This run uses the ASAP7 PDK with modified .lib files. The gates' delay, capacitance and power values were changed, so the results differ from those of the original ASAP7. The other PDK files (.lef, .gds, wire RC) are unchanged.

==> config.mk <==
export PLATFORM = asap7
export DESIGN_NAME = snake_motion_engine
export DESIGN_NICKNAME = d
export VERILOG_FILES = /design/src/rtl/snake_pkg.sv /design/src/rtl/snake_motion_engine_tick_gen.sv /design/src/rtl/snake_motion_engine.sv
export SDC_FILE = /design/constraint.sdc
export NUM_CORES = 1
export LEC_CHECK = 0
export ABC_AREA = 1
export BUFFER_PORTS_ARGS = -buffer_cell BUFx2_ASAP7_75t_R
export CAP_MARGIN = 20
export CORE_MARGIN = 1
export CORE_UTILIZATION = 45
export CORNER = TC
export CTS_CLUSTER_DIAMETER = 15
export DETAILED_ROUTE_END_ITERATION = 16
export GPL_ROUTABILITY_DRIVEN = 1
export GPL_TIMING_DRIVEN = 0
export PLACE_DENSITY_LB_ADDON = 0.05
export SYNTH_ARGS = -nofsm -noshare
export SYNTH_HDL_FRONTEND = slang
export SYNTH_SLANG_ARGS = --single-unit
export TC_NLDM_LIB_FILES = /design/modified/asap7sc7p5t_AO_RVT_TT_nldm_211120.lib /design/modified/asap7sc7p5t_INVBUF_RVT_TT_nldm_220122.lib /design/modified/asap7sc7p5t_OA_RVT_TT_nldm_211120.lib /design/modified/asap7sc7p5t_SIMPLE_RVT_TT_nldm_211120.lib /design/modified/asap7sc7p5t_SEQ_RVT_TT_nldm_220123.lib
==> constraint.sdc <==
# times in ps, capacitances in fF
create_clock -name clk -period 600 [get_ports clk]
set_input_delay 60 -clock clk [delete_from_list [all_inputs] [get_ports clk]]
set_output_delay 60 -clock clk [all_outputs]
set_load 0.5 [all_outputs]
==> src/rtl/snake_pkg.sv <==
// Shared encodings for the snake motion engine: game states, direction codes,
// the grid cell type and the reverse-direction helper.
package snake_pkg;

    localparam int COORD_W = 5;

    typedef enum logic [1:0] {
        ST_DIE   = 2'b00,
        ST_PLAY  = 2'b01,
        ST_START = 2'b10,
        ST_WIN   = 2'b11
    } game_state_e;

    typedef enum logic [1:0] {
        DIR_UP    = 2'd0,
        DIR_DOWN  = 2'd1,
        DIR_LEFT  = 2'd2,
        DIR_RIGHT = 2'd3
    } dir_e;

    typedef struct packed {
        logic [COORD_W-1:0] x;
        logic [COORD_W-1:0] y;
    } cell_t;

    function automatic dir_e reverse_dir(input dir_e d);
        dir_e r;
        case (d)
            DIR_UP:    r = DIR_DOWN;
            DIR_DOWN:  r = DIR_UP;
            DIR_LEFT:  r = DIR_RIGHT;
            default:   r = DIR_LEFT;
        endcase
        return r;
    endfunction

endpackage

==> src/rtl/snake_motion_engine_tick_gen.sv <==
// Free-running step counter: counts 0..TICK_CYCLES-1 while enabled, holds otherwise,
// and emits a one-cycle tick on the terminal count.
module tick_gen #(
    parameter int TICK_CYCLES = 5_000_000
) (
    input  logic clk,
    input  logic rst_n,
    input  logic clr,
    input  logic en,
    output logic tick
);

    localparam int CW = (TICK_CYCLES > 1) ? $clog2(TICK_CYCLES) : 1;
    localparam logic [CW-1:0] CNT_MAX = CW'(TICK_CYCLES - 1);

    logic [CW-1:0] cnt_q, cnt_d;

    always_comb begin
        cnt_d = cnt_q;
        if (clr) begin
            cnt_d = '0;
        end else if (en) begin
            if (cnt_q == CNT_MAX) cnt_d = '0;
            else                  cnt_d = cnt_q + 1'b1;
        end
    end

    assign tick = en && !clr && (cnt_q == CNT_MAX);

    always_ff @(posedge clk or negedge rst_n) begin
        if (!rst_n) cnt_q <= '0;
        else        cnt_q <= cnt_d;
    end

endmodule

==> src/rtl/snake_motion_engine.sv <==
// Snake movement, steering, growth and collision detection, plus a combinational
// body-occupancy lookup for the renderer.
module snake_motion_engine
    import snake_pkg::*;
#(
    parameter int GRID_W      = 32,
    parameter int GRID_H      = 24,
    parameter int MAX_LEN     = 16,
    parameter int START_LEN   = 3,
    parameter int TICK_CYCLES = 5_000_000
) (
    input  logic       clk,
    input  logic       rst_n,
    input  logic [1:0] state,
    input  logic [3:0] BTN,
    input  logic [4:0] apple_x,
    input  logic [4:0] apple_y,
    output logic       apple_eaten,
    output logic       die,
    output logic       win,
    output logic [4:0] head_x,
    output logic [4:0] head_y,
    output logic [4:0] length,
    input  logic [4:0] query_x,
    input  logic [4:0] query_y,
    output logic       query_hit
);

    localparam logic [5:0] GRID_W6 = 6'(GRID_W);
    localparam logic [5:0] GRID_H6 = 6'(GRID_H);

    game_state_e st;
    assign st = game_state_e'(state);

    cell_t       seg_q [MAX_LEN];
    cell_t       seg_d [MAX_LEN];
    logic [4:0]  length_q, length_d;
    dir_e        dir_q, dir_d;
    dir_e        pend_q, pend_d;
    logic        die_q, die_d;
    logic        win_q, win_d;
    logic        eaten_q, eaten_d;

    logic        active;
    logic        tick;
    logic        btn_any;
    dir_e        btn_dir;
    dir_e        turn_dir;
    logic [5:0]  nx6, ny6;
    cell_t       nxt;
    cell_t       apple;
    logic        wall, grow, self_hit;

    function automatic cell_t start_cell(input int i);
        cell_t c;
        c.x = 5'(GRID_W / 2 - i);
        c.y = 5'(GRID_H / 2);
        return c;
    endfunction

    // Once a collision or win is latched, motion stops even before the controller
    // moves the game state on.
    assign active = (st == ST_PLAY) && !die_q && !win_q;

    tick_gen #(.TICK_CYCLES(TICK_CYCLES)) u_tick (
        .clk  (clk),
        .rst_n(rst_n),
        .clr  (st == ST_START),
        .en   (active),
        .tick (tick)
    );

    always_comb begin
        btn_any = ~&BTN;
        btn_dir = DIR_RIGHT;
        if      (!BTN[0]) btn_dir = DIR_UP;
        else if (!BTN[1]) btn_dir = DIR_DOWN;
        else if (!BTN[2]) btn_dir = DIR_LEFT;
        else if (!BTN[3]) btn_dir = DIR_RIGHT;
    end

    assign turn_dir = (pend_q == reverse_dir(dir_q)) ? dir_q : pend_q;

    // One extra bit so that stepping off either edge lands outside the grid.
    always_comb begin
        nx6 = {1'b0, seg_q[0].x};
        ny6 = {1'b0, seg_q[0].y};
        case (turn_dir)
            DIR_UP:    ny6 = {1'b0, seg_q[0].y} - 6'd1;
            DIR_DOWN:  ny6 = {1'b0, seg_q[0].y} + 6'd1;
            DIR_LEFT:  nx6 = {1'b0, seg_q[0].x} - 6'd1;
            default:   nx6 = {1'b0, seg_q[0].x} + 6'd1;
        endcase
    end

    assign nxt.x   = nx6[4:0];
    assign nxt.y   = ny6[4:0];
    assign apple.x = apple_x;
    assign apple.y = apple_y;
    assign wall    = (nx6 >= GRID_W6) || (ny6 >= GRID_H6);
    assign grow    = (nxt == apple);

    // The tail cell only counts as body when growing, since it then stays put.
    always_comb begin
        int lim;
        self_hit = 1'b0;
        lim = int'(length_q) - 1 + (grow ? 1 : 0);
        for (int k = 1; k < MAX_LEN; k++) begin
            if ((k < lim) && (seg_q[k] == nxt)) self_hit = 1'b1;
        end
    end

    always_comb begin
        query_hit = 1'b0;
        for (int i = 0; i < MAX_LEN; i++) begin
            if ((i < int'(length_q)) && (seg_q[i].x == query_x) && (seg_q[i].y == query_y))
                query_hit = 1'b1;
        end
    end

    always_comb begin
        for (int i = 0; i < MAX_LEN; i++) seg_d[i] = seg_q[i];
        length_d = length_q;
        dir_d    = dir_q;
        pend_d   = pend_q;
        die_d    = die_q;
        win_d    = win_q;
        eaten_d  = 1'b0;
        if (st == ST_START) begin
            for (int i = 0; i < MAX_LEN; i++) seg_d[i] = start_cell(i);
            length_d = 5'(START_LEN);
            dir_d    = DIR_RIGHT;
            pend_d   = DIR_RIGHT;
            die_d    = 1'b0;
            win_d    = 1'b0;
        end else if (active) begin
            if (btn_any) pend_d = btn_dir;
            if (tick) begin
                dir_d = turn_dir;
                if (wall || self_hit) begin
                    die_d = 1'b1;
                end else begin
                    for (int i = 1; i < MAX_LEN; i++) seg_d[i] = seg_q[i-1];
                    seg_d[0] = nxt;
                    if (grow && (length_q < 5'(MAX_LEN))) begin
                        length_d = length_q + 5'd1;
                        eaten_d  = 1'b1;
                        if (length_q + 5'd1 == 5'(MAX_LEN)) win_d = 1'b1;
                    end
                end
            end
        end
    end

    always_ff @(posedge clk or negedge rst_n) begin
        if (!rst_n) begin
            for (int i = 0; i < MAX_LEN; i++) seg_q[i] <= start_cell(i);
            length_q <= 5'(START_LEN);
            dir_q    <= DIR_RIGHT;
            pend_q   <= DIR_RIGHT;
            die_q    <= 1'b0;
            win_q    <= 1'b0;
            eaten_q  <= 1'b0;
        end else begin
            for (int i = 0; i < MAX_LEN; i++) seg_q[i] <= seg_d[i];
            length_q <= length_d;
            dir_q    <= dir_d;
            pend_q   <= pend_d;
            die_q    <= die_d;
            win_q    <= win_d;
            eaten_q  <= eaten_d;
        end
    end

    assign apple_eaten = eaten_q;
    assign die         = die_q;
    assign win         = win_q;
    assign head_x      = seg_q[0].x;
    assign head_y      = seg_q[0].y;
    assign length      = length_q;

endmodule

==> asap7_excerpts/config.mk <==
# From asap7/config.mk (excerpt)
# The design's config.mk overrides what is set with ?=.
export DONT_USE_CELLS          = *x1p*_ASAP7* *xp*_ASAP7*
export DONT_USE_CELLS          += SDF* ICG*
export PLACE_DENSITY ?= 0.60
export MIN_ROUTING_LAYER       ?= M2
export MIN_CLK_ROUTING_LAYER   ?= M4
export MAX_ROUTING_LAYER       ?= M7
==> asap7_excerpts/tech.lef <==
# From asap7/lef/asap7_tech_1x_201209.lef (excerpt)
LAYER M2
  TYPE ROUTING ;
  DIRECTION HORIZONTAL ;
  WIDTH 0.018 ;
  PITCH 0.045 0.036 ;
END M2
LAYER M3
  TYPE ROUTING ;
  DIRECTION VERTICAL ;
  PITCH 0.036 ;
  WIDTH 0.018 ;
END M3
LAYER M4
  TYPE ROUTING ;
  DIRECTION HORIZONTAL ;
  PITCH 0.048 ;
  WIDTH 0.024 ;
END M4
LAYER M5
  TYPE ROUTING ;
  DIRECTION VERTICAL ;
  PITCH 0.048 ;
  WIDTH 0.024 ;
END M5
LAYER M6
  TYPE ROUTING ;
  DIRECTION HORIZONTAL ;
  PITCH 0.064 ;
  WIDTH 0.032 ;
END M6
LAYER M7
  TYPE ROUTING ;
  DIRECTION VERTICAL ;
  PITCH 0.064 ;
  WIDTH 0.032 ;
  TYPE ROUTING ;
  DIRECTION VERTICAL ;
END M7
# From asap7/lef/asap7sc7p5t_28_R_1x_220121a.lef (excerpt)
SITE asap7sc7p5t
  CLASS CORE ;
  SIZE 0.054 BY 0.270 ;
END asap7sc7p5t
==> asap7_excerpts/setRC.tcl <==
# From asap7/setRC.tcl (excerpt)
# kohm/um and fF/um, for estimates until the routed wires are extracted.
set_layer_rc -layer M2 -resistance 4.62311E-02 -capacitance 1.84542E-01
set_layer_rc -layer M3 -resistance 3.63251E-02 -capacitance 1.53955E-01
set_layer_rc -layer M4 -resistance 2.03083E-02 -capacitance 1.89434E-01
set_layer_rc -layer M5 -resistance 1.93005E-02 -capacitance 1.71593E-01
set_layer_rc -layer M6 -resistance 1.18619E-02 -capacitance 1.76146E-01
set_layer_rc -layer M7 -resistance 1.25311E-02 -capacitance 1.47030E-01
set_wire_rc -signal -resistance 3.23151E-02 -capacitance 1.73323E-01
set_wire_rc -clock -resistance 5.13971E-02 -capacitance 1.44549E-01
==> asap7_excerpts/modified/cells.lib <==
/* Modified .lib (not the original ASAP7 values) */
/* An excerpt, not the whole library; the values are the modified ones that the flow read. Cells:
   for some kinds of gate, the type with the most total area after synthesis (run 1). It also covers
   part of the worst setup path after synthesis (run 1). Some of that path's arcs have their delay
   table, with only the index points near the path's slews and loads. Where several tables fit an
   arc's edges, the slowest sets its delay; tables that set no delay on this path are left out.
   Further tables are examples, with their first few index points only. All files have the units and
   conditions of the first. Other cells, attributes and tables are omitted. */
/* /design/modified/asap7sc7p5t_AO_RVT_TT_nldm_211120.lib (modified) */
library (asap7sc7p5t_AO_RVT_TT_nldm_211120) {
  delay_model : table_lookup;
  capacitive_load_unit (1,ff);
  leakage_power_unit : "1pW";
  time_unit : "1ps";
  voltage_unit : "1V";
  nom_voltage : 0.7;
  lu_table_template (delay_template_7x7_x1) {
    variable_1 : input_net_transition;
    variable_2 : total_output_net_capacitance;
  }
  cell (AOI21x1_ASAP7_75t_R) {
    area : 0.11664;
    leakage_power () {
      value : 162.508;
    }
    pin (Y) {
      direction : output;
      function : "(!A1 * !B) + (!A2 * !B)";
      max_capacitance : 23.04;
      timing () {
        related_pin : "A1";
        timing_sense : negative_unate;
        timing_type : combinational;
        cell_fall (delay_template_7x7_x1) {
          index_1 ("20, 40, 80");
          index_2 ("2.88, 5.76, 11.52");
          values ( \
            "15.1843, 21.6189, 34.5375", \
            "19.7946, 27.0411, 39.9074", \
            "25.8223, 35.5862, 50.6172" \
          );
        }
      }
    }
    pin (A1) {
      direction : input;
      capacitance : 1.12365;
    }
    pin (A2) {
      direction : input;
      capacitance : 0.972922;
    }
    pin (B) {
      direction : input;
      capacitance : 1.14571;
    }
  }
}
/* /design/modified/asap7sc7p5t_INVBUF_RVT_TT_nldm_220122.lib (modified) */
library (asap7sc7p5t_INVBUF_RVT_TT_nldm_211120) {
  lu_table_template (delay_template_7x7_x1) {
    variable_1 : input_net_transition;
    variable_2 : total_output_net_capacitance;
  }
  cell (BUFx2_ASAP7_75t_R) {
    area : 0.0729;
    leakage_power () {
      value : 136.426;
    }
    pin (Y) {
      direction : output;
      function : "A";
      max_capacitance : 92.16;
    }
    pin (A) {
      direction : input;
      capacitance : 0.528936;
    }
  }
  cell (BUFx3_ASAP7_75t_R) {
    area : 0.08748;
    pin (Y) {
      direction : output;
      function : "A";
      max_capacitance : 92.16;
      timing () {
        related_pin : "A";
        timing_sense : positive_unate;
        timing_type : combinational;
        cell_fall (delay_template_7x7_x1) {
          index_1 ("5, 10, 20, 40, 80");
          index_2 ("5.76, 11.52");
          values ( \
            "19.2316, 24.8841", \
            "20.6751, 26.3468", \
            "23.7769, 29.3047", \
            "29.2552, 34.948", \
            "36.8841, 42.7717" \
          );
        }
      }
    }
    pin (A) {
      direction : input;
      capacitance : 0.623294;
    }
  }
  cell (INVx1_ASAP7_75t_R) {
    area : 0.04374;
    leakage_power () {
      value : 73.6687;
    }
    pin (Y) {
      direction : output;
      function : "!A";
      max_capacitance : 46.08;
      timing () {
        related_pin : "A";
        timing_sense : negative_unate;
        timing_type : combinational;
        cell_fall (delay_template_7x7_x1) {
          index_1 ("20, 40, 80");
          index_2 ("0.72, 1.44, 2.88, 5.76, 11.52");
          values ( \
            "10.2072, 13.508, 18.5857, 27.974, 46.863", \
            "13.4017, 18.0008, 24.829, 35.3995, 54.1915", \
            "17.5311, 23.9551, 33.5286, 47.6139, 68.7166" \
          );
        }
      }
    }
    pin (A) {
      direction : input;
      capacitance : 0.762511;
    }
  }
}
/* /design/modified/asap7sc7p5t_OA_RVT_TT_nldm_211120.lib (modified) */
library (asap7sc7p5t_OA_RVT_TT_nldm_211120) {
  lu_table_template (delay_template_7x7_x1) {
    variable_1 : input_net_transition;
    variable_2 : total_output_net_capacitance;
  }
  power_lut_template (power_template_7x7_x1) {
    variable_1 : input_transition_time;
    variable_2 : total_output_net_capacitance;
  }
  cell (OAI22x1_ASAP7_75t_R) {
    area : 0.1458;
    leakage_power () {
      value : 219.93;
    }
    pin (Y) {
      direction : output;
      function : "(!A1 * !A2) + (!B1 * !B2)";
      max_capacitance : 46.08;
      timing () {
        related_pin : "B2";
        timing_sense : negative_unate;
        timing_type : combinational;
        when : "(A1 * A2 * !B1)";
        cell_rise (delay_template_7x7_x1) {
          index_1 ("20, 40");
          index_2 ("0.72, 1.44, 2.88");
          values ( \
            "14.5428, 17.0406, 21.8794", \
            "18.9277, 22.1316, 27.6705" \
          );
        }
      }
      internal_power () {
        related_pin : "B2";
        when : "(!A1 * A2 * !B1)";
        rise_power (power_template_7x7_x1) {
          index_1 ("5, 10, 20");
          index_2 ("0.72, 1.44");
          values ( \
            "0.555176, 0.556388", \
            "0.546388, 0.546599", \
            "0.538984, 0.54191" \
          );
        }
      }
    }
    pin (A1) {
      direction : input;
      capacitance : 1.02746;
    }
    pin (A2) {
      direction : input;
      capacitance : 1.15987;
    }
    pin (B1) {
      direction : input;
      capacitance : 0.939598;
    }
    pin (B2) {
      direction : input;
      capacitance : 1.07692;
    }
  }
}
/* /design/modified/asap7sc7p5t_SIMPLE_RVT_TT_nldm_211120.lib (modified) */
library (asap7sc7p5t_SIMPLE_RVT_TT_nldm_211120) {
  lu_table_template (delay_template_7x7_x1) {
    variable_1 : input_net_transition;
    variable_2 : total_output_net_capacitance;
  }
  power_lut_template (power_template_7x7_x1) {
    variable_1 : input_transition_time;
    variable_2 : total_output_net_capacitance;
  }
  cell (AND3x1_ASAP7_75t_R) {
    area : 0.08748;
    leakage_power () {
      value : 95.722;
    }
    pin (Y) {
      direction : output;
      function : "(A * B * C)";
      max_capacitance : 46.08;
      timing () {
        related_pin : "A";
        timing_sense : positive_unate;
        timing_type : combinational;
        cell_rise (delay_template_7x7_x1) {
          index_1 ("5, 10, 20");
          index_2 ("0.72, 1.44, 2.88");
          values ( \
            "21.4651, 25.1719, 31.5111", \
            "22.735, 26.4881, 32.7545", \
            "25.5438, 29.189, 35.5172" \
          );
        }
      }
    }
    pin (A) {
      direction : input;
      capacitance : 0.619243;
    }
    pin (B) {
      direction : input;
      capacitance : 0.580666;
    }
    pin (C) {
      direction : input;
      capacitance : 0.579904;
    }
  }
  cell (FAx1_ASAP7_75t_R) {
    area : 0.20412;
    leakage_power () {
      value : 284.333;
    }
    pin (CON) {
      direction : output;
      function : "(!A * !B) + (!A * !CI) + (!B * !CI)";
      max_capacitance : 46.08;
      timing () {
        related_pin : "CI";
        timing_sense : negative_unate;
        timing_type : combinational;
        when : "(!A * B)";
        cell_rise (delay_template_7x7_x1) {
          index_1 ("20, 40");
          index_2 ("1.44, 2.88, 5.76");
          values ( \
            "17.0999, 23.8346, 37.2839", \
            "20.9945, 27.7325, 41.0967" \
          );
        }
      }
    }
    pin (SN) {
      direction : output;
      function : "(A * B * !CI) + (A * !B * CI) + (!A * B * CI) + (!A * !B * !CI)";
      max_capacitance : 46.08;
    }
    pin (A) {
      direction : input;
      capacitance : 2.41159;
    }
    pin (B) {
      direction : input;
      capacitance : 2.63566;
    }
    pin (CI) {
      direction : input;
      capacitance : 1.97269;
    }
  }
  cell (NAND2x1_ASAP7_75t_R) {
    area : 0.08748;
    leakage_power () {
      value : 93.0602;
    }
    pin (Y) {
      direction : output;
      function : "(!A) + (!B)";
      max_capacitance : 46.08;
      timing () {
        related_pin : "B";
        timing_sense : negative_unate;
        timing_type : combinational;
        cell_rise (delay_template_7x7_x1) {
          index_1 ("10, 20");
          index_2 ("2.88, 5.76, 11.52, 23.04");
          values ( \
            "12.1871, 19.579, 34.1707, 63.2348", \
            "14.497, 21.8563, 36.5356, 65.5802" \
          );
        }
      }
    }
    pin (A) {
      direction : input;
      capacitance : 1.0595;
    }
    pin (B) {
      direction : input;
      capacitance : 1.05965;
    }
  }
  cell (NOR2x1_ASAP7_75t_R) {
    area : 0.08748;
    leakage_power () {
      value : 58.2646;
    }
    pin (Y) {
      direction : output;
      function : "(!A * !B)";
      max_capacitance : 46.08;
      timing () {
        related_pin : "B";
        timing_sense : negative_unate;
        timing_type : combinational;
        cell_rise (delay_template_7x7_x1) {
          index_1 ("5, 10, 20");
          index_2 ("0.72, 1.44, 2.88, 5.76");
          values ( \
            "6.24715, 8.4838, 12.8195, 21.3144", \
            "7.38222, 9.67434, 13.963, 22.5019", \
            "9.3312, 12.0272, 16.4335, 25.0015" \
          );
        }
      }
    }
    pin (A) {
      direction : input;
      capacitance : 1.22166;
    }
    pin (B) {
      direction : input;
      capacitance : 1.24096;
    }
  }
  cell (OR3x1_ASAP7_75t_R) {
    area : 0.08748;
    leakage_power () {
      value : 81.9928;
    }
    pin (Y) {
      direction : output;
      function : "(A) + (B) + (C)";
      max_capacitance : 46.08;
      timing () {
        related_pin : "A";
        timing_sense : positive_unate;
        timing_type : combinational;
        cell_rise (delay_template_7x7_x1) {
          index_1 ("5, 10, 20");
          index_2 ("0.72, 1.44");
          values ( \
            "9.84548, 12.1101", \
            "11.0855, 13.3458", \
            "13.213, 15.4788" \
          );
        }
      }
    }
    pin (A) {
      direction : input;
      capacitance : 0.63883;
    }
    pin (B) {
      direction : input;
      capacitance : 0.597307;
    }
    pin (C) {
      direction : input;
      capacitance : 0.597616;
    }
  }
  cell (TIEHIx1_ASAP7_75t_R) {
    area : 0.04374;
    leakage_power () {
      value : 1.17496;
    }
    pin (H) {
      direction : output;
      function : "1";
    }
  }
  cell (XOR2x1_ASAP7_75t_R) {
    area : 0.17496;
    pin (Y) {
      direction : output;
      function : "(A * !B) + (!A * B)";
      max_capacitance : 46.08;
      timing () {
        related_pin : "A";
        timing_sense : positive_unate;
        timing_type : combinational;
        when : "!B";
        cell_fall (delay_template_7x7_x1) {
          index_1 ("10, 20");
          index_2 ("1.44, 2.88, 5.76");
          values ( \
            "18.5004, 20.8778, 24.8613", \
            "20.323, 22.6907, 26.6858" \
          );
        }
      }
    }
    pin (A) {
      direction : input;
      capacitance : 1.53419;
    }
    pin (B) {
      direction : input;
      capacitance : 1.53781;
    }
  }
  cell (XOR2x2_ASAP7_75t_R) {
    area : 0.16038;
    leakage_power () {
      value : 311.084;
    }
    pin (Y) {
      direction : output;
      function : "(A * !B) + (!A * B)";
      max_capacitance : 92.16;
      internal_power () {
        related_pin : "B";
        when : "!A";
        rise_power (power_template_7x7_x1) {
          index_1 ("5, 10, 20");
          index_2 ("1.44, 2.88, 5.76");
          values ( \
            "0.243613, 0.251231, 0.26097", \
            "0.240165, 0.248204, 0.258079", \
            "0.236736, 0.243894, 0.249628" \
          );
        }
      }
    }
    pin (A) {
      direction : input;
      capacitance : 0.930045;
    }
    pin (B) {
      direction : input;
      capacitance : 0.981751;
    }
  }
}
/* /design/modified/asap7sc7p5t_SEQ_RVT_TT_nldm_220123.lib (modified) */
library (asap7sc7p5t_SEQ_RVT_TT_nldm_220123) {
  lu_table_template (delay_template_7x7) {
    variable_1 : input_net_transition;
    variable_2 : total_output_net_capacitance;
  }
  power_lut_template (passive_power_template_7x1) {
    variable_1 : input_transition_time;
  }
  cell (DFFASRHQNx1_ASAP7_75t_R) {
    area : 0.37908;
    leakage_power () {
      value : 213.531;
    }
    pin (QN) {
      direction : output;
      function : "IQN";
      max_capacitance : 46.08;
      timing () {
        related_pin : "CLK";
        timing_sense : non_unate;
        timing_type : rising_edge;
        cell_fall (delay_template_7x7) {
          index_1 ("5, 10");
          index_2 ("0.72, 1.44");
          values ( \
            "38.7141, 43.0184", \
            "39.9806, 44.2948" \
          );
        }
      }
    }
    pin (CLK) {
      direction : input;
      capacitance : 0.421238;
      internal_power () {
        when : "(!D * !RESETN * !SETN * !QN)";
        rise_power (passive_power_template_7x1) {
          index_1 ("5, 10");
          values ( \
            "0.355129, 0.351264" \
          );
        }
      }
    }
    pin (D) {
      direction : input;
      capacitance : 0.511128;
    }
    pin (RESETN) {
      direction : input;
      capacitance : 0.673209;
    }
    pin (SETN) {
      direction : input;
      capacitance : 0.9823;
    }
    ff (IQN,IQNN) {
      clear : "!SETN";
      clocked_on : "CLK";
      next_state : "!D";
      preset : "!RESETN";
    }
  }
}
(results with the modified .lib)
## Use of the excerpt's cells after synthesis (run 1)

Cells by type:

| cell type | count | area (µm²) |
|---|---|---|
| DFFASRHQNx1 | 195 | 73.921 |
| XOR2x2 | 219 | 35.123 |
| OAI22x1 | 96 | 13.997 |
| NAND2x1 | 153 | 13.384 |
| NOR2x1 | 112 | 9.798 |
| AOI21x1 | 71 | 8.281 |
| INVx1 | 149 | 6.517 |
| BUFx2 | 84 | 6.124 |
| AND3x1 | 37 | 3.237 |
| OR3x1 | 33 | 2.887 |
| BUFx3 | 24 | 2.100 |
| FAx1 | 2 | 0.408 |
| XOR2x1 | 1 | 0.175 |
| TIEHIx1 | 1 | 0.044 |
| types not in the excerpt (27) | 416 | 52.153 |
| all cells | 1593 | 228.148 |

## Slew, load and delay along the worst setup path after synthesis (run 1)

No wires, ideal clock.

| launch | value |
|---|---|
| path type | register to register |
| clock arrival at the launching flip-flop | 0.0 ps |

Arcs:

| cell type | arc | edges | input transition (ps) | output load (fF) | cell delay (ps) |
|---|---|---|---|---|---|
| DFFASRHQNx1 | CLK to QN | rise to fall | 0.0 | 1.19 | 40.3 |
| BUFx6f | A to Y | fall to fall | 18.9 | 9.28 | 21.6 |
| XOR2x1 | A to Y | fall to fall | 13.0 | 3.24 | 21.9 |
| NAND2x2 | B to Y | fall to rise | 21.8 | 4.82 | 13.8 |
| NAND2x2 | A to Y | rise to fall | 18.8 | 6.56 | 11.8 |
| NAND2x2 | B to Y | fall to rise | 16.2 | 8.41 | 17.1 |
| INVx1 | A to Y | rise to fall | 28.1 | 2.37 | 19.1 |
| FAx1 | CI to CON | fall to rise | 22.2 | 3.46 | 27.0 |
| INVx1 | A to Y | rise to fall | 48.0 | 4.19 | 31.7 |
| NAND3x1 | B to Y | fall to rise | 37.8 | 1.35 | 16.8 |
| NAND3x1 | B to Y | rise to fall | 17.1 | 2.44 | 10.5 |
| NAND2x1 | B to Y | fall to rise | 14.5 | 6.46 | 22.4 |
| (+3 left out) | -- | -- | -- | -- | -- |
| AOI21x1 | A1 to Y | rise to fall | 22.5 | 6.46 | 23.9 |
| AOI21x1 | B to Y | fall to rise | 36.1 | 4.43 | 27.6 |
| NAND2x1 | B to Y | rise to fall | 38.3 | 3.07 | 14.9 |
| OAI21x1 | A2 to Y | fall to rise | 18.2 | 2.41 | 17.6 |
| NAND2x1 | B to Y | rise to fall | 26.1 | 1.24 | 8.5 |
| NOR2x1 | B to Y | fall to rise | 9.9 | 1.06 | 8.4 |
| NAND2x1 | B to Y | rise to fall | 11.0 | 1.24 | 6.4 |
| NOR2x1 | B to Y | fall to rise | 7.6 | 4.20 | 17.3 |
| NAND3x2 | A to Y | rise to fall | 30.6 | 4.80 | 12.2 |
| BUFx3 | A to Y | fall to fall | 16.0 | 8.92 | 25.6 |
| BUFx3 | A to Y | fall to fall | 20.7 | 10.62 | 28.6 |
| OAI22x1 | B2 to Y | fall to rise | 23.9 | 0.51 | 14.6 |

| at the end point | value |
|---|---|
| data arrival time | 516.4 ps |
| required time | 579.3 ps |
| setup slack | 62.9 ps |

(results with the modified .lib)
==> results of run 1 <==
## through the flow
| step | worst slack (ps) | total power [mW] |
|---|---|---|
| detailed placement | -37.5 | 0.905 |
| global route | 0.563 | 1.33 |
| finish | 23.5 | 1.30 |
| floorplan | 62.9 | 0.819 |
| global placement | -32.2 | 0.900 |
| CTS | 4.30 | 1.28 |
## sequential cells by signal, indices dropped and copies added (netlist names)
| name | flops |
|---|---|
| head_x | 5 |
| seg_q | 150 |
| apple_eaten | 1 |
| win | 1 |
| length | 5 |
| pend_q | 2 |
| u_tick.cnt_q | 23 |
| dir_q | 2 |
| die | 1 |
| head_y | 5 |
## layout make-up
class	instances	area (µm²)
fillers	2655	248
multi-input cells	1129	139
flip-flops and latches	195	73.9
plain buffers	113	9.23
tie cells	195	8.53
inverters	155	6.94
clock buffers	19	5.72
repair buffers	53	5.22
well taps	166	4.84
clock inverters	13	2.20
## how the worst max path moves through the flow
stage / startpoint / end / slack [ps] / cells past startpoint
after floorplan: pend_q[1]$_DFFE_PN1P_ / seg_q[107]$_DFFE_PN0P_ / 63 / 26
after CTS: pend_q[1]$_DFFE_PN1P_ / seg_q[141]$_DFFE_PN0P_ / 4 / 29
after detailed placement: pend_q[1]$_DFFE_PN1P_ / head_y[1]$_DFFE_PN0P_ / -38 / 26
after global placement: pend_q[1]$_DFFE_PN1P_ / head_y[1]$_DFFE_PN0P_ / -32 / 26
final: pend_q[1]$_DFFE_PN1P_ / head_y[3]$_DFFE_PN1P_ / 23 / 26
after global routing: pend_q[1]$_DFFE_PN1P_ / seg_q[51]$_DFFE_PN0P_ / 0.6 / 27
## power by group through the flow
stage          registers [mW]  clock network, mW  logic (mW)
3_5_place_dp            0.364                  0       0.541
3_3_place_gp            0.364                  0       0.536
4_1_cts                 0.357              0.382       0.544
6_report                0.357              0.380       0.559
5_1_grt                 0.357              0.395       0.574
2_1_floorplan           0.363                  0       0.456
## critical path: stages, from the launching register on
cell and delay, ps:
DFFASRHQNx1 43, BUFx6f 21, XOR2x1 23, NAND2x2 11
NAND3x2 19, INVx1 26, FAx1 23, BUFx3 21
AOI21x1 10, NAND3x1 19, NAND3x1 12, NAND2x1 19
NAND2x2 17, XOR2x2 27, NOR2x1 13, AOI21x1 31
INVx2 20, NAND2x2 14, NOR2x2 17, AOI21x1 19
NOR2x1 11, NAND2x1 10, AOI21x1 19, NAND3x1 27
BUFx3 38, NOR2x1 17, AOI21x1 11
## logic make-up after synthesis
| kind of cell | share of synthesized area, % |
|---|---|
| and+or+nand+nor | 22.4 |
| AOI/OAI and AO/OA | 18.3 |
| xor gates and xnor gates | 19.8 |
| buffers and inverters | 6.93 |
| DFF | 32.4 |
| adders and majority gates | 0.179 |
| other | 0.0192 |
## placed cells by master (no fill, tap or decap), types with 3 or more instances in the layout
master and instances:
AND2x2 8, AND3x1 37, AND4x1 18, AND5x1 26, AO21x1 56, AO22x1 3, AO32x1 11, AOI21x1 71
AOI22x1 18, BUFx16f 16, BUFx2 119, BUFx24 3, BUFx3 30, BUFx4f 6, BUFx6f 7, CKINVDCx5p33 4
DFFASRHQNx1 195, INVx1 145, INVx2 9, INVx5 5, NAND2x1 150, NAND2x2 12, NAND3x1 59, NOR2x1 111
NOR2x2 4, OA211x2 18, OA21x2 19, OAI21x1 49, OAI22x1 96, OR2x2 7, OR3x1 33, OR4x1 23
OR5x1 10, TIEHIx1 195, XNOR2x2 60, XOR2x2 219
## routing by layer
layer / GRT usage [%] / vias up
M1: - / 5679
M2: 33.5 / 9920
M4: 4.14 / 103
M6: 0 / 0
M3: 25.4 / 1039
M7: 0 / -
M5: 1.80 / 4
## timing repair
action	4_1_cts	5_1_grt
endpoints found under the hold margin	18	8
pin swaps	2	3
gates cloned	0	1
setup buffers	3	8
hold buffers	1	1
resized for setup	9	12
endpoints found under the setup margin	155	150
==> results.yml, run 1 <==
outcome:
  outcome: "complete, no violations"
detailed_routing:
  top_layer: "M6"
  vias: 16745
  dr.pass1.iters: 5
  drc: 0
  m2_length_mm: 2.77
  ant_nets: 0
  wl_mm: 6.69
  wire_per_inst_um: 3.28
  route.m3.wl_mm: 3.16
  wl_m4_um: 683
  drt_iter0_drc: 372
  routed_via_density: 8.22
timing:
  hold_viol: 0
  fmax_mhz: 1730
  min_period_ps: 577
  drv_slew: 0
  fin_worst_skew_ps: 21.3
  slew_headroom_pct: 51.3
  holdWs_ps: 6.13
  setup_tns_ps: 0
  rsz0062_at_grt: "false"
  final.period_utilization_pct: 96.1
  setup_viol_count_final: 0
  worstMarginPinSlew_ps: 156
power:
  power.switching_mw: 0.501
  comb_power_share_pct: 43.1
  p_per_area_nw_per_um2: 5080
  ir_drop_v: 0.00234
  seqPwrFrac_pct: 27.6
  p_sw_share_pct: 38.7
  leakagePower_nw: 206
  p_clk_share_pct: 29.3
  internal_power_mw: 0.794
placement:
  place_inst: 1992
  numPortBuffers: 36
  gp_congestion: 0.624
  dpl-instance-area_um2: 245
  hpwl_mm: 5.14
clock_network:
  clk_pin_slew_ps: 15
  cts_tree: "built"
  clock_latency_ps: 82
  numCtsBuffers: 17
  root_buffer: "BUFx8"
  cts_sinks: 195
  htree_levels: 4
  clockBufferDepth: 2
setup_path:
  r2r_setup_slack_ps: 23
  cp_data_arrival_time_ps: 627
  reg2reg_depth: 26
  end_kind: "flop"
  reg2reg_to: "head_y[3]$_DFFE_PN1P_"
  required_ps: 651
  crit_fanout: 10
  worstSetupPathType: "reg2reg"
  r2r_start: "pend_q[1]$_DFFE_PN1P_"
  startpoint_type: "flop"
floorplanning:
  start_util_pct: 45.3
  io_pins: 47
  die-area_um2: 601
  rows: 83
  dieWidth_um: 24.5
  die_height_um: 24.5
  core_area_um2: 503
final_layout:
  finalNonFillerCells: 2038
  design_area_um2: 255
  antennaDiodeCount: 0
  drive_gt1_share_pct: 29.8
  fin_util_pct: 50.7
  area_delta_synth_final_pct: 11.9
  final_nets: 1889
global_routing:
  grt_pass1_wl_mm: 9.42
  grt_max_degree: 66
  grt.total_usage_pct: 13.2
  grt_pass1_vias: 14161
  grt_overflow_total: 0
yosys:
  synthArstFlopShare_pct: 100
  ys_ff_latch: 195
  synth_cell_types: 41
  syn_inst: 1593
  synth_top_cell_by_area: "DFFASRHQNx1"
  synth-main-ff-cell: "DFFASRHQNx1"
  synthesis.area_um2: 228
  synth_area_per_cell_um2: 0.143
  synth_most_common_cell: "XOR2x2"
  seq_area_frac_synth_pct: 32.4
  yosysWarnings: 1
  synth_top_cell_area_share_pct: 32.4
  synth_common_cells: "XOR2x2 (219), DFFASRHQNx1 (195), NAND2x1 (153)"
  synth_area_leaders: "DFFASRHQNx1 (32%), XOR2x2 (15%), OAI22x1 (6.1%), NAND2x1 (5.9%), NOR2x1 (4.3%)"
job:
  max_cap_viol_count: 0
min_path:
  min_to: "length[4]$_DFFE_PN0P_"
  holdPathStages: 3
  hp-start: "state[0]"
  hold_class: "in2reg"
(Power assumes the default switching activity.)
==> run 2, diff against run 1 <==
--- a/config.mk
+++ b/config.mk
@@ -11,6 +11,7 @@
 export CORE_MARGIN = 1
 export CORE_UTILIZATION = 45
 export CORNER = TC
+export CTS_BUF_LIST = BUFx4_ASAP7_75t_R BUFx8_ASAP7_75t_R BUFx16f_ASAP7_75t_R
 export CTS_CLUSTER_DIAMETER = 15
 export DETAILED_ROUTE_END_ITERATION = 16
 export GPL_ROUTABILITY_DRIVEN = 1
(results with the modified .lib)
==> run 2 against run 1 <==
  * Sequential power barely moved
  * Via count rose by 0.17%
  * Critical endpoint is now head_x[4]$_DFFE_PN1P_
  * Largest power group unchanged
  * Non-clock buffer count did not move
==> results.yml, run 2 (same netlist as run 1, synthesis figures left out) <==
floorplanning:
  rows: 83
  start_util_pct: 45.3
  die_height_um: 24.5
  io_pins: 47
  core_area_um2: 503
  die-area_um2: 601
  dieWidth_um: 24.5
timing:
  worstMarginPinSlew_ps: 154
  fmax_mhz: 1730
  setup_tns_ps: 0
  fin_ws_ps: 22.6
  final.period_utilization_pct: 96.2
  rsz0062_at_grt: "false"
  drv_slew: 0
  hold_viol: 0
  slew_headroom_pct: 51.7
  setup_viol_count_final: 0
  min_period_ps: 577
  fin_worst_skew_ps: 19.9
setup_path:
  cp_num_cells: 21
  cp_slowest_stage_delay_ps: 43
  required_ps: 651
  path_buf_inv: 5
  reg2reg_to: "head_x[4]$_DFFE_PN1P_"
  end_kind: "flop"
  startpoint_type: "flop"
  r2r_start: "pend_q[1]$_DFFE_PN1P_"
  cpMostUsedCell: "AOI21x1"
  reg2reg_depth: 21
  r2r_setup_slack_ps: 23
  crit_family: "simple AND/OR/NAND/NOR gates"
  worstSetupPathType: "reg2reg"
  path_cells: "BUFx6f -> XOR2x1 -> NAND2x2 -> NAND3x2 -> INVx1 -> FAx1 -> AOI21x1 -> BUFx2 -> BUFx4f -> XOR2x2 -> OR3x1 -> OR4x1 -> OR5x1 -> AOI21x1 -> NOR2x1 -> NAND2x1 -> AOI21x1 -> NAND3x1 -> BUFx3 -> NOR2x1 -> AOI21x1"
  cp_data_arrival_time_ps: 628
  crit_fanout: 10
  slowest_stage: "DFFASRHQNx1"
final_layout:
  mostFrequentLayoutCell: "XOR2x2"
  reg.largest.list: "seg_q (150), u_tick.cnt_q (23)"
  mostFrequentLayoutCells: "XOR2x2 (219), DFFASRHQNx1 (195), TIEHIx1 (195)"
  design_area_um2: 255
  area_delta_synth_final_pct: 11.7
  largest_reg_flops: 150
  final_nets: 1889
  regMostFlops: "seg_q"
  drive_gt1_share_pct: 29.8
  antennaDiodeCount: 0
  finalNonFillerCells: 2038
placement:
  hpwl_mm: 5.14
  gp_congestion: 0.624
  place_inst: 1992
  dpl-instance-area_um2: 245
  place_ws_ps: -37.5
  numPortBuffers: 36
global_routing:
  grt_pass1_vias: 14143
  grt.total_usage_pct: 13.2
  grt_pass1_wl_mm: 9.41
  grt_max_degree: 66
  grt_overflow_total: 0
power:
  finalPower_mw: 1.28
  p_per_area_nw_per_um2: 5040
  ir_drop_v: 0.00233
  leakagePower_nw: 206
min_path:
  holdPathStages: 3
  min_to: "length[4]$_DFFE_PN0P_"
  hold_class: "in2reg"
  hp-start: "state[0]"
detailed_routing:
  wl_mm: 6.69
  dr.pass1.iters: 4
  wire_per_inst_um: 3.28
  drc: 0
  ant_nets: 0
  vias: 16774
  routed_via_density: 8.23
  drt_iter0_drc: 389
clock_network:
  cts_tree: "built"
  clock_latency_ps: 82
  clk_pin_slew_ps: 14
  clockBufferDepth: 2
  htree_levels: 4
  root_buffer: "BUFx8"
  numCtsBuffers: 17
  cts_sinks: 195
job:
  max_cap_viol_count: 0
outcome:
  outcome: "complete, no violations"
[run 2: cell types whose count changed in the layout (fill, tap and decap cells not counted), sizes merged]
cell | previous run | this run
BUF | 185 | 183
INV | 164 | 166
[run 2: layout make-up]
| type | count | area [µm²] |
|---|---|---|
| repair buffers | 53 | 5.22 |
| tie cells | 195 | 8.53 |
| well taps | 166 | 4.84 |
| clock inverters | 15 | 2.32 |
| clock buffers | 17 | 5.31 |
| inverters | 155 | 6.94 |
| plain buffers | 113 | 9.23 |
| flip-flops and latches | 195 | 73.9 |
| multi-input cells | 1129 | 139 |
| fillers | 2657 | 249 |
[run 2: metal layers]
metal / up-vias / part of all wire, % / wire [µm] / track usage (%)
M4: 101 / 10 / 684 / 4.14
M1: 5678 / - / - / -
M5: 2 / 1.2 / 79 / 1.80
M6: 0 / 0.015 / 1 / 0
M7: - / 0 / 0 / 0
M3: 1050 / 47 / 3150 / 25.3
M2: 9943 / 41 / 2770 / 33.5
[run 2: worst max-delay path by stage]
stage	from	endpoint	slack (ps)
final	pend_q[1]$_DFFE_PN1P_	head_x[4]$_DFFE_PN1P_	23
after global routing	pend_q[1]$_DFFE_PN1P_	seg_q[51]$_DFFE_PN0P_	0.6
after CTS	pend_q[1]$_DFFE_PN1P_	seg_q[141]$_DFFE_PN0P_	4
after detailed placement	pend_q[1]$_DFFE_PN1P_	head_y[1]$_DFFE_PN0P_	-38
after global placement	pend_q[1]$_DFFE_PN1P_	head_y[1]$_DFFE_PN0P_	-32
after floorplan	pend_q[1]$_DFFE_PN1P_	seg_q[107]$_DFFE_PN0P_	63
[run 2: per-stage QoR]
step	util, %	hold WS, ps
after global routing	50.6	5.20
final	50.6	6.83
after global placement	48.5	46.4
after CTS	50.4	5.34
after detailed placement	48.8	47.2
after floorplan	-	40.3
[run 2: tightest hold or removal path, delay by kind of cell]
| kind | cells | cell delay [ps] |
|---|---|---|
| compound gates | 2 | 18 |
| buf+inv | 1 | 16 |
[run 2: repair_timing]
action | 4_1_cts | 5_1_grt
cloned | 0 | 1
gates resized for setup | 9 | 12
pin swaps | 2 | 3
hold buffers | 1 | 1
hold endpoints to repair | 18 | 8
setup endpoints to repair | 155 | 150
setup buffers | 3 | 8
[run 2: where the power goes]
group / total [mW] / internal [mW] / switching (mW)
logic: 0.559 / 0.244 / 0.315
clock network: 0.368 / 0.188 / 0.180
registers: 0.357 / 0.350 / 0.00690
total: 1.28 / 0.782 / 0.502
